### config.mk
export PLATFORM = ihp-sg13g2
export DESIGN_NAME = uart_tx_buff_flat
export DESIGN_NICKNAME = d
export VERILOG_FILES = /design/src/rtl/uart_tx_buff_if.sv /design/src/rtl/uart_tx_buff.sv /design/src/flat_wrapper.sv
export SDC_FILE = /design/constraint.sdc
export NUM_CORES = 1
export LEC_CHECK = 0
export ABC_CLOCK_PERIOD_IN_PS = 2900
export BUFFER_PORTS_ARGS = -buffer_cell sg13g2_buf_2
export CAP_MARGIN = 0
export CORE_UTILIZATION = 62
export CTS_BUF_LIST = sg13g2_buf_2
export CTS_CLUSTER_DIAMETER = 30
export DETAILED_ROUTE_END_ITERATION = 7
export HOLD_SLACK_MARGIN = 0.03
export PLACE_DENSITY = 0.87
export SLEW_MARGIN = 20
export SYNTH_ARGS = -nofsm -noshare
export SYNTH_HDL_FRONTEND = slang
export SYNTH_SLANG_ARGS = --single-unit
### constraint.sdc
create_clock -name clk -period 2.9 [get_ports clk]
set_clock_uncertainty 0.2 [all_clocks]
set_input_delay 0.435 -clock clk [delete_from_list [all_inputs] [get_ports clk]]
set_output_delay 0.435 -clock clk [all_outputs]
set_load 0.005 [all_outputs]
### src/rtl/uart_tx_buff_if.sv
// Write-side and serial-side signals of the buffered UART transmitter.
// master: the byte producer; slave: the transmitter.
interface uart_tx_buff_if #(
    parameter int DEPTH = 16
);
    logic                     wr_en;
    logic [7:0]               wr_data;
    logic                     full;
    logic                     empty;
    logic [$clog2(DEPTH):0]   level;
    logic                     overflow;
    logic                     tx;
    logic                     busy;
    logic                     tx_done;

    modport master (
        output wr_en, wr_data,
        input  full, empty, level, overflow, tx, busy, tx_done
    );

    modport slave (
        input  wr_en, wr_data,
        output full, empty, level, overflow, tx, busy, tx_done
    );
endinterface

### src/rtl/uart_tx_buff.sv
// Buffered 8N1 UART transmitter: byte FIFO feeding a start/data/stop serializer.
// Back-to-back frames are emitted with no idle cycles while the FIFO is non-empty.
module uart_tx_buff #(
    parameter int CLK_FREQ  = 12000000,
    parameter int BAUD      = 9600,
    parameter int DEPTH     = 16,
    parameter int STOP_BITS = 1
) (
    input  logic          clk,
    input  logic          rst,
    uart_tx_buff_if.slave bus
);
    localparam int DIV = CLK_FREQ / BAUD;
    localparam int AW  = $clog2(DEPTH);
    localparam int LW  = AW + 1;
    localparam int CW  = $clog2(DIV + 1);

    localparam logic [1:0] IDLE  = 2'd0;
    localparam logic [1:0] START = 2'd1;
    localparam logic [1:0] DATA  = 2'd2;
    localparam logic [1:0] STOP  = 2'd3;

    logic [7:0]    mem [DEPTH];
    logic [AW-1:0] wr_ptr;
    logic [AW-1:0] rd_ptr;
    logic [LW-1:0] level;
    logic          overflow;
    logic [1:0]    state;
    logic [CW-1:0] baud_cnt;
    logic [2:0]    bit_idx;
    logic [7:0]    shift;
    logic          tx_q;
    logic          full;
    logic          empty;
    logic          push;
    logic          pop;
    logic          bit_end;
    logic          last_stop;

    assign full      = (level == LW'(DEPTH));
    assign empty     = (level == '0);
    assign push      = bus.wr_en && !full;
    assign bit_end   = (baud_cnt == CW'(DIV - 1));
    assign last_stop = (state == STOP) && bit_end && (bit_idx == 3'(STOP_BITS - 1));
    // Pop either from idle or on the very last stop cycle, so the next start bit follows with no gap.
    assign pop       = !empty && ((state == IDLE) || last_stop);

    always_ff @(posedge clk) begin
        if (push) mem[wr_ptr] <= bus.wr_data;
    end

    always_ff @(posedge clk or posedge rst) begin
        if (rst) begin
            wr_ptr   <= '0;
            rd_ptr   <= '0;
            level    <= '0;
            overflow <= 1'b0;
        end else begin
            if (push) wr_ptr <= wr_ptr + 1'b1;
            if (pop)  rd_ptr <= rd_ptr + 1'b1;
            case ({push, pop})
                2'b10:   level <= level + 1'b1;
                2'b01:   level <= level - 1'b1;
                default: level <= level;
            endcase
            // A dropped write is flagged even if a pop frees a slot on the same edge.
            if (bus.wr_en && full) overflow <= 1'b1;
        end
    end

    // The serializer keeps its own copy of the byte, so the FIFO slot is free right after the pop.
    always_ff @(posedge clk) begin
        if (pop)
            shift <= mem[rd_ptr];
        else if (state == DATA && bit_end)
            shift <= {1'b0, shift[7:1]};
    end

    always_ff @(posedge clk or posedge rst) begin
        if (rst) begin
            state    <= IDLE;
            baud_cnt <= '0;
            bit_idx  <= '0;
            tx_q     <= 1'b1;
        end else begin
            case (state)
                IDLE: begin
                    baud_cnt <= '0;
                    bit_idx  <= '0;
                    if (!empty) begin
                        state <= START;
                        tx_q  <= 1'b0;
                    end
                end
                START: begin
                    if (bit_end) begin
                        baud_cnt <= '0;
                        bit_idx  <= '0;
                        state    <= DATA;
                        tx_q     <= shift[0];
                    end else begin
                        baud_cnt <= baud_cnt + 1'b1;
                    end
                end
                DATA: begin
                    if (bit_end) begin
                        baud_cnt <= '0;
                        if (bit_idx == 3'd7) begin
                            bit_idx <= '0;
                            state   <= STOP;
                            tx_q    <= 1'b1;
                        end else begin
                            bit_idx <= bit_idx + 1'b1;
                            tx_q    <= shift[1];
                        end
                    end else begin
                        baud_cnt <= baud_cnt + 1'b1;
                    end
                end
                default: begin
                    // STOP: bit_idx counts stop bits here
                    if (bit_end) begin
                        baud_cnt <= '0;
                        if (last_stop) begin
                            bit_idx <= '0;
                            if (!empty) begin
                                state <= START;
                                tx_q  <= 1'b0;
                            end else begin
                                state <= IDLE;
                                tx_q  <= 1'b1;
                            end
                        end else begin
                            bit_idx <= bit_idx + 1'b1;
                        end
                    end else begin
                        baud_cnt <= baud_cnt + 1'b1;
                    end
                end
            endcase
        end
    end

    assign bus.full     = full;
    assign bus.empty    = empty;
    assign bus.level    = level;
    assign bus.overflow = overflow;
    assign bus.tx       = tx_q;
    assign bus.busy     = (state != IDLE);
    assign bus.tx_done  = last_stop;
endmodule

### src/flat_wrapper.sv
// flat-port wrapper written by rule: the top's interface ports become plain ports
module uart_tx_buff_flat 
#(
    parameter int CLK_FREQ  = 12000000,
    parameter int BAUD      = 9600,
    parameter int DEPTH     = 16,
    parameter int STOP_BITS = 1
)
  (clk, rst, bus_wr_en, bus_wr_data, bus_full, bus_empty, bus_level, bus_overflow, bus_tx, bus_busy, bus_tx_done);
  uart_tx_buff_if #(.DEPTH(DEPTH)) bus_i ();
  input  logic clk;
  input  logic rst;
  input wire logic [$bits(bus_i.wr_en)-1:0] bus_wr_en;
  input wire logic [$bits(bus_i.wr_data)-1:0] bus_wr_data;
  output wire logic [$bits(bus_i.full)-1:0] bus_full;
  output wire logic [$bits(bus_i.empty)-1:0] bus_empty;
  output wire logic [$bits(bus_i.level)-1:0] bus_level;
  output wire logic [$bits(bus_i.overflow)-1:0] bus_overflow;
  output wire logic [$bits(bus_i.tx)-1:0] bus_tx;
  output wire logic [$bits(bus_i.busy)-1:0] bus_busy;
  output wire logic [$bits(bus_i.tx_done)-1:0] bus_tx_done;
  assign bus_i.wr_en = bus_wr_en;
  assign bus_i.wr_data = bus_wr_data;
  assign bus_full = bus_i.full;
  assign bus_empty = bus_i.empty;
  assign bus_level = bus_i.level;
  assign bus_overflow = bus_i.overflow;
  assign bus_tx = bus_i.tx;
  assign bus_busy = bus_i.busy;
  assign bus_tx_done = bus_i.tx_done;
  uart_tx_buff #(.CLK_FREQ(CLK_FREQ), .BAUD(BAUD), .DEPTH(DEPTH), .STOP_BITS(STOP_BITS)) u_core (.clk(clk), .rst(rst), .bus(bus_i));
endmodule
* Yosys cells after proc, flatten, opt, wreduce, memory -nomap -nowiden *
Memories as Yosys holds them, arrays and structs flattened.
Cells that the tools add are included.

word-level totals
  register bits = 39
  RAM bits = 128
  bits of input ports = 11
  output and inout bits = 11
  logic and storage cells = 77
  memories kept = 1

cells by class
  add/subtract/negate cells = 6
  equal/unequal tests = 12
  mux-type cells = 29
  reduce and logical (&&, ||, !) cells = 20

memory list
  name        depth  width  read ports  clocked after memory_dff  write ports  RTL line            text
  u_core.mem  16     8      1           0                         1            uart_tx_buff.sv:23  logic [7:0] mem [DEPTH];

operators with widths
  operator                                                            count
  11-bit 2-to-1 mux                                                   2
  8-bit 2-to-1 mux                                                    2
  3-bit 2-to-1 mux                                                    5
  2-bit 2-to-1 mux                                                    6
  11-bit by 1-bit adder with 11-bit output, second input constant     1
  11-bit == test, second input constant                               1
  1-bit 2-to-1 mux                                                    10
  5-bit one-hot mux with 2 select lines                               1
  3-bit one-hot mux with 3 select lines                               1
  4-bit by 1-bit adder with 4-bit output, second input constant       2
  2-bit nonzero test                                                  4
  2-bit == test, second input constant                                3
  1-bit logical AND                                                   6
  2-bit one-hot mux with 3 select lines                               1
  6-bit AND reduction                                                 1
  5-bit by 1-bit adder with 5-bit output, second input constant       1
  5-bit == test, second input constant                                1
  5-bit logical NOT                                                   1
  5-bit AND reduction                                                 1
  5-bit by 1-bit subtractor with 5-bit output, second input constant  1
  2-bit by 1-bit == test with 1-bit output, second input constant     2
  2-bit by 1-bit != test with 1-bit output, second input constant     2
  2-bit != test, second input constant                                2
  4-bit nonzero test                                                  1
  other kinds (8)                                                     9

* Longest topological paths before layout *
  depth in word-level cells = 7
  mapped depth = 9
  depth with buffers taken out = 5

* Worst setup path after synthesis *
No wires, ideal clock.

  path type = input to register
  start point = input port bus_wr_en
  end point = memory u_core.mem[7][0]
  library setup time = 0.122 ns
  arrival = 1.234 ns
  data required time = 2.578 ns
  setup slack = 1.344 ns
  stages on the path = 7
  path buffers = 2
  path through = buf_2 > inv_2 > a21oi_2 > nand4_1 > nor2_2 > buf_8 > mux2_1

between the ends
  longest elaborated chain between the ends = 3

RTL lines
  element                                 RTL line            text
  start: declaration                      flat_wrapper.sv:13  input wire logic [$bits(bus_i.wr_en)-1:0] bus_wr_en;
  1-bit logical AND                       uart_tx_buff.sv:42  assign push = bus.wr_en && !full;
  1-bit 2-to-1 mux                        uart_tx_buff.sv:49  if (push) mem[wr_ptr] <= bus.wr_data;
  1-bit 2-to-1 mux (implied by the code)  uart_tx_buff.sv:49
  end: declaration                        uart_tx_buff.sv:23

Every way passes these cells.

* Final worst setup path *
  start point = register u_core.level[0] (netlist: u_core.bus.level[0])
  end point = output port bus_empty

between the ends
  longest elaborated chain between the ends = 1

RTL lines
  element                   RTL line            text
  start: declaration        uart_tx_buff.sv:26  logic [LW-1:0] level;
  start signal: assignment  uart_tx_buff.sv:62  2'b10: level <= level + 1'b1;
  start signal: assignment  uart_tx_buff.sv:63  2'b01: level <= level - 1'b1;
  start signal: assignment  uart_tx_buff.sv:64  default: level <= level;
  5-bit logical NOT         uart_tx_buff.sv:41  assign empty = (level == '0);
  end: declaration          flat_wrapper.sv:16  output wire logic [$bits(bus_i.empty)-1:0] bus_empty;

Every way passes these cells.

==> reports/results.ini <==
[status]
status = finished, violations left
violations = fanout limit

[route]
wl_metal3_um = 9930
vias = 5177
drt_pass1_iterations = 4
drt-metal2-wl_um = 12700
drt-initial-drc-count = 405
wl_per_cell_um = 29.2
ant_nets = 0
drcViolationCount = 0
metal4_length_um = 944
drt-total-wl_um = 23600
routed_via_density = 6.41

[cells_and_area]
final_cells = 808
nets = 814
areaGrowthSynthToFinish_pct = 8.69
drive_gt1_frac = 0.101
antenna_cells = 0
final_cell_area_um2 = 16100

[synth]
ys_types = 36
ys_seq_area_frac = 0.552
ys_warn_count = 1
syn_inst = 611
synth_seq_cells = 167
synth_area_per_cell_um2 = 24.3
synth_ff_type = dfrbpq_1
syn-cell-area_um2 = 14800

[grt]
grt_pass1_vias = 5546
grt.overflow.total = 0
antenna_found_initial = 0
grt_pass1_wl_um = 37700
grt_util_all_layers = 0.0903
grt_max_degree = 17

[run]
maxCapViolations = 0

[timing]
max_freq_ghz = 0.474
drv_slew = 0
slew_headroom = 0.740
period_minus_slack_ns = 2.11
setup_violations = 0
drv_fanout = 1
timing.final.crit_share = 0.728
fin_setup_tns_ns = 0
rsz0062_at_grt = no
tightest_slew_ns = 0.652
hold_viol = 0

[power]
leakagePower_nw = 551
ir_drop_mv = 5.46
p_per_area_nw_per_um2 = 475

[floorplan]
core_um2 = 23300
io_pins = 22
initial_core_util = 0.636
num_rows = 40
die_width_um = 190
die_area_um2 = 36000
nWellTaps = 0
die_h_um = 190

[worst_setup_path]
endpoint = bus_empty
r2r-start = u_core.bus.level[0]
crit_arrival_ns = 1.48
endpoint_kind = output port
reg2reg_to = u_core.mem[3][1]
crit_buf_inv = 3
reg2reg_slack_ns = 1.00
r2r_cells = 6
cp.depth = 5
startpoint_type = flop
critPathMaxStageDelay_ns = 0.30
critPathTopFamily = simple AND/OR/NAND/NOR gates
startpoint = u_core.bus.level[0]
cp_slowest_cell = nor4_2
crit_type = reg -> out
required_ns = 2.27
worst-path-max-fanout = 8
crit_chain = buf_1 > nor4_2 > nand2_1 > inv_2 > buf_2

[placed_design]
placed_area_um2 = 15500
port_buffers = 21
dp.cells = 745
hpwl_um = 17200
gp_congestion = 0.479

[clock_network]
cts_resized = 0
htreeDepth = 5
cts_root_buf = buf_2
cts_setup_buffers = 0
numCtsBuffers = 49
cts_tree = done
ctsHoldBuffers = 6
clk_pin_slew_ns = 0.05
clock_latency_ns = 0.46
clock_sinks = 167
clockBufferDepth = 3

[worst_hold_path]
hold_class = reg -> reg
hold_start = u_core.bus.overflow

-- cell usage after synthesis, types with 3 or more instances --
cell      number  area share
mux2_1       146        0.18
and3_1         4      0.0034
buf_4         16       0.016
a22oi_1       16       0.012
a21oi_1       12      0.0073
or4_1          3      0.0029
nand4_1        8      0.0059
buf_2         13      0.0080
a221oi_1       6      0.0059
buf_8          4      0.0064
nand3_1       15      0.0092
mux4_1        32       0.082
inv_1         13      0.0048
a21o_1         3      0.0026
buf_1         30       0.015
nor2_1        21       0.010
xor2_1         8      0.0078
nor4_1         5      0.0037
and2_1         4      0.0024
xnor2_1       12       0.012
buf_16         3      0.0092
nor2b_1        6      0.0037
o21ai_1       11      0.0067
nor3_1         8      0.0049
nand2_1       29       0.014
dfrbpq_1     167        0.55
-- routing by layer --
layer   GRT usage  part of all wire
Metal2      0.234              0.54
Metal3      0.135              0.42
Metal4    0.00323             0.040
Metal5          0                 0
-- how the worst min path moves through the flow --
stage                          endpoint  depth (start not counted)
floorplan           u_core.bus.overflow                          1
global placement    u_core.bus.overflow                          1
detailed placement  u_core.bus.overflow                          1
CTS                  u_core.baud_cnt[7]                          2
global route        u_core.bus.overflow                          1
finish              u_core.bus.overflow                          1
-- cell usage in the layout (no fill, tap or decap), types with 3 or more instances in the layout --
cell type / n
a21o_1: 3
a21oi_1: 12
a221oi_1: 6
a22oi_1: 16
and2_1: 4
and3_1: 4
buf_1: 44
buf_2: 70
dfrbpq_1: 167
dlygate4sd3_1: 7
inv_1: 20
mux2_1: 146
mux4_1: 32
nand2_1: 29
nand3_1: 15
nand4_1: 8
nor2_1: 21
nor2b_1: 6
nor3_1: 8
nor4_1: 5
o21ai_1: 11
or4_1: 3
tiehi: 136
xnor2_1: 12
xor2_1: 8
-- kinds of logic after synthesis --
kind of cell | synth area share
mux | 0.261
buf+inv | 0.0596
compound gates | 0.0362
other cells | 0.000490
simple gates | 0.0714
flops | 0.552
xor+xnor | 0.0196
-- registers in the layout, indices dropped and copies added (netlist names) --
register	cells
u_core.baud_cnt	11
u_core.bit_idx	3
u_core.bus.level	5
u_core.bus.overflow	1
u_core.bus.tx	1
u_core.mem	128
u_core.rd_ptr	4
u_core.shift	8
u_core.state	2
u_core.wr_ptr	4
-- through the flow --
step,util,hold slack [ns],total power (W),setup slack [ns]
after detailed placement,0.666,0.0794,0.00681,0.974
after floorplan,-,0.0728,0.00647,1.34
after global placement,0.666,0.0752,0.00669,1.01
after CTS,0.691,0.0567,0.00766,0.755
after global routing,0.692,0.108,0.00798,0.583
final,0.692,0.0917,0.00766,0.789
-- cell type report --
type	instances	area [µm²]
tie cells	136	987
multi-input cells	362	5750
inverters	15	85.3
repair buffers	72	624
clock inverters	7	38.1
flip-flops and latches	167	8180
clock buffers	49	445
fillers	986	7180
-- where the power goes --
group	internal (W)	switching [W]
logic	0.00118	0.000691
clock network	0.000341	0.000545
registers	0.00447	0.000429
total	0.00600	0.00167
Power figures use the tool's default switching activity.
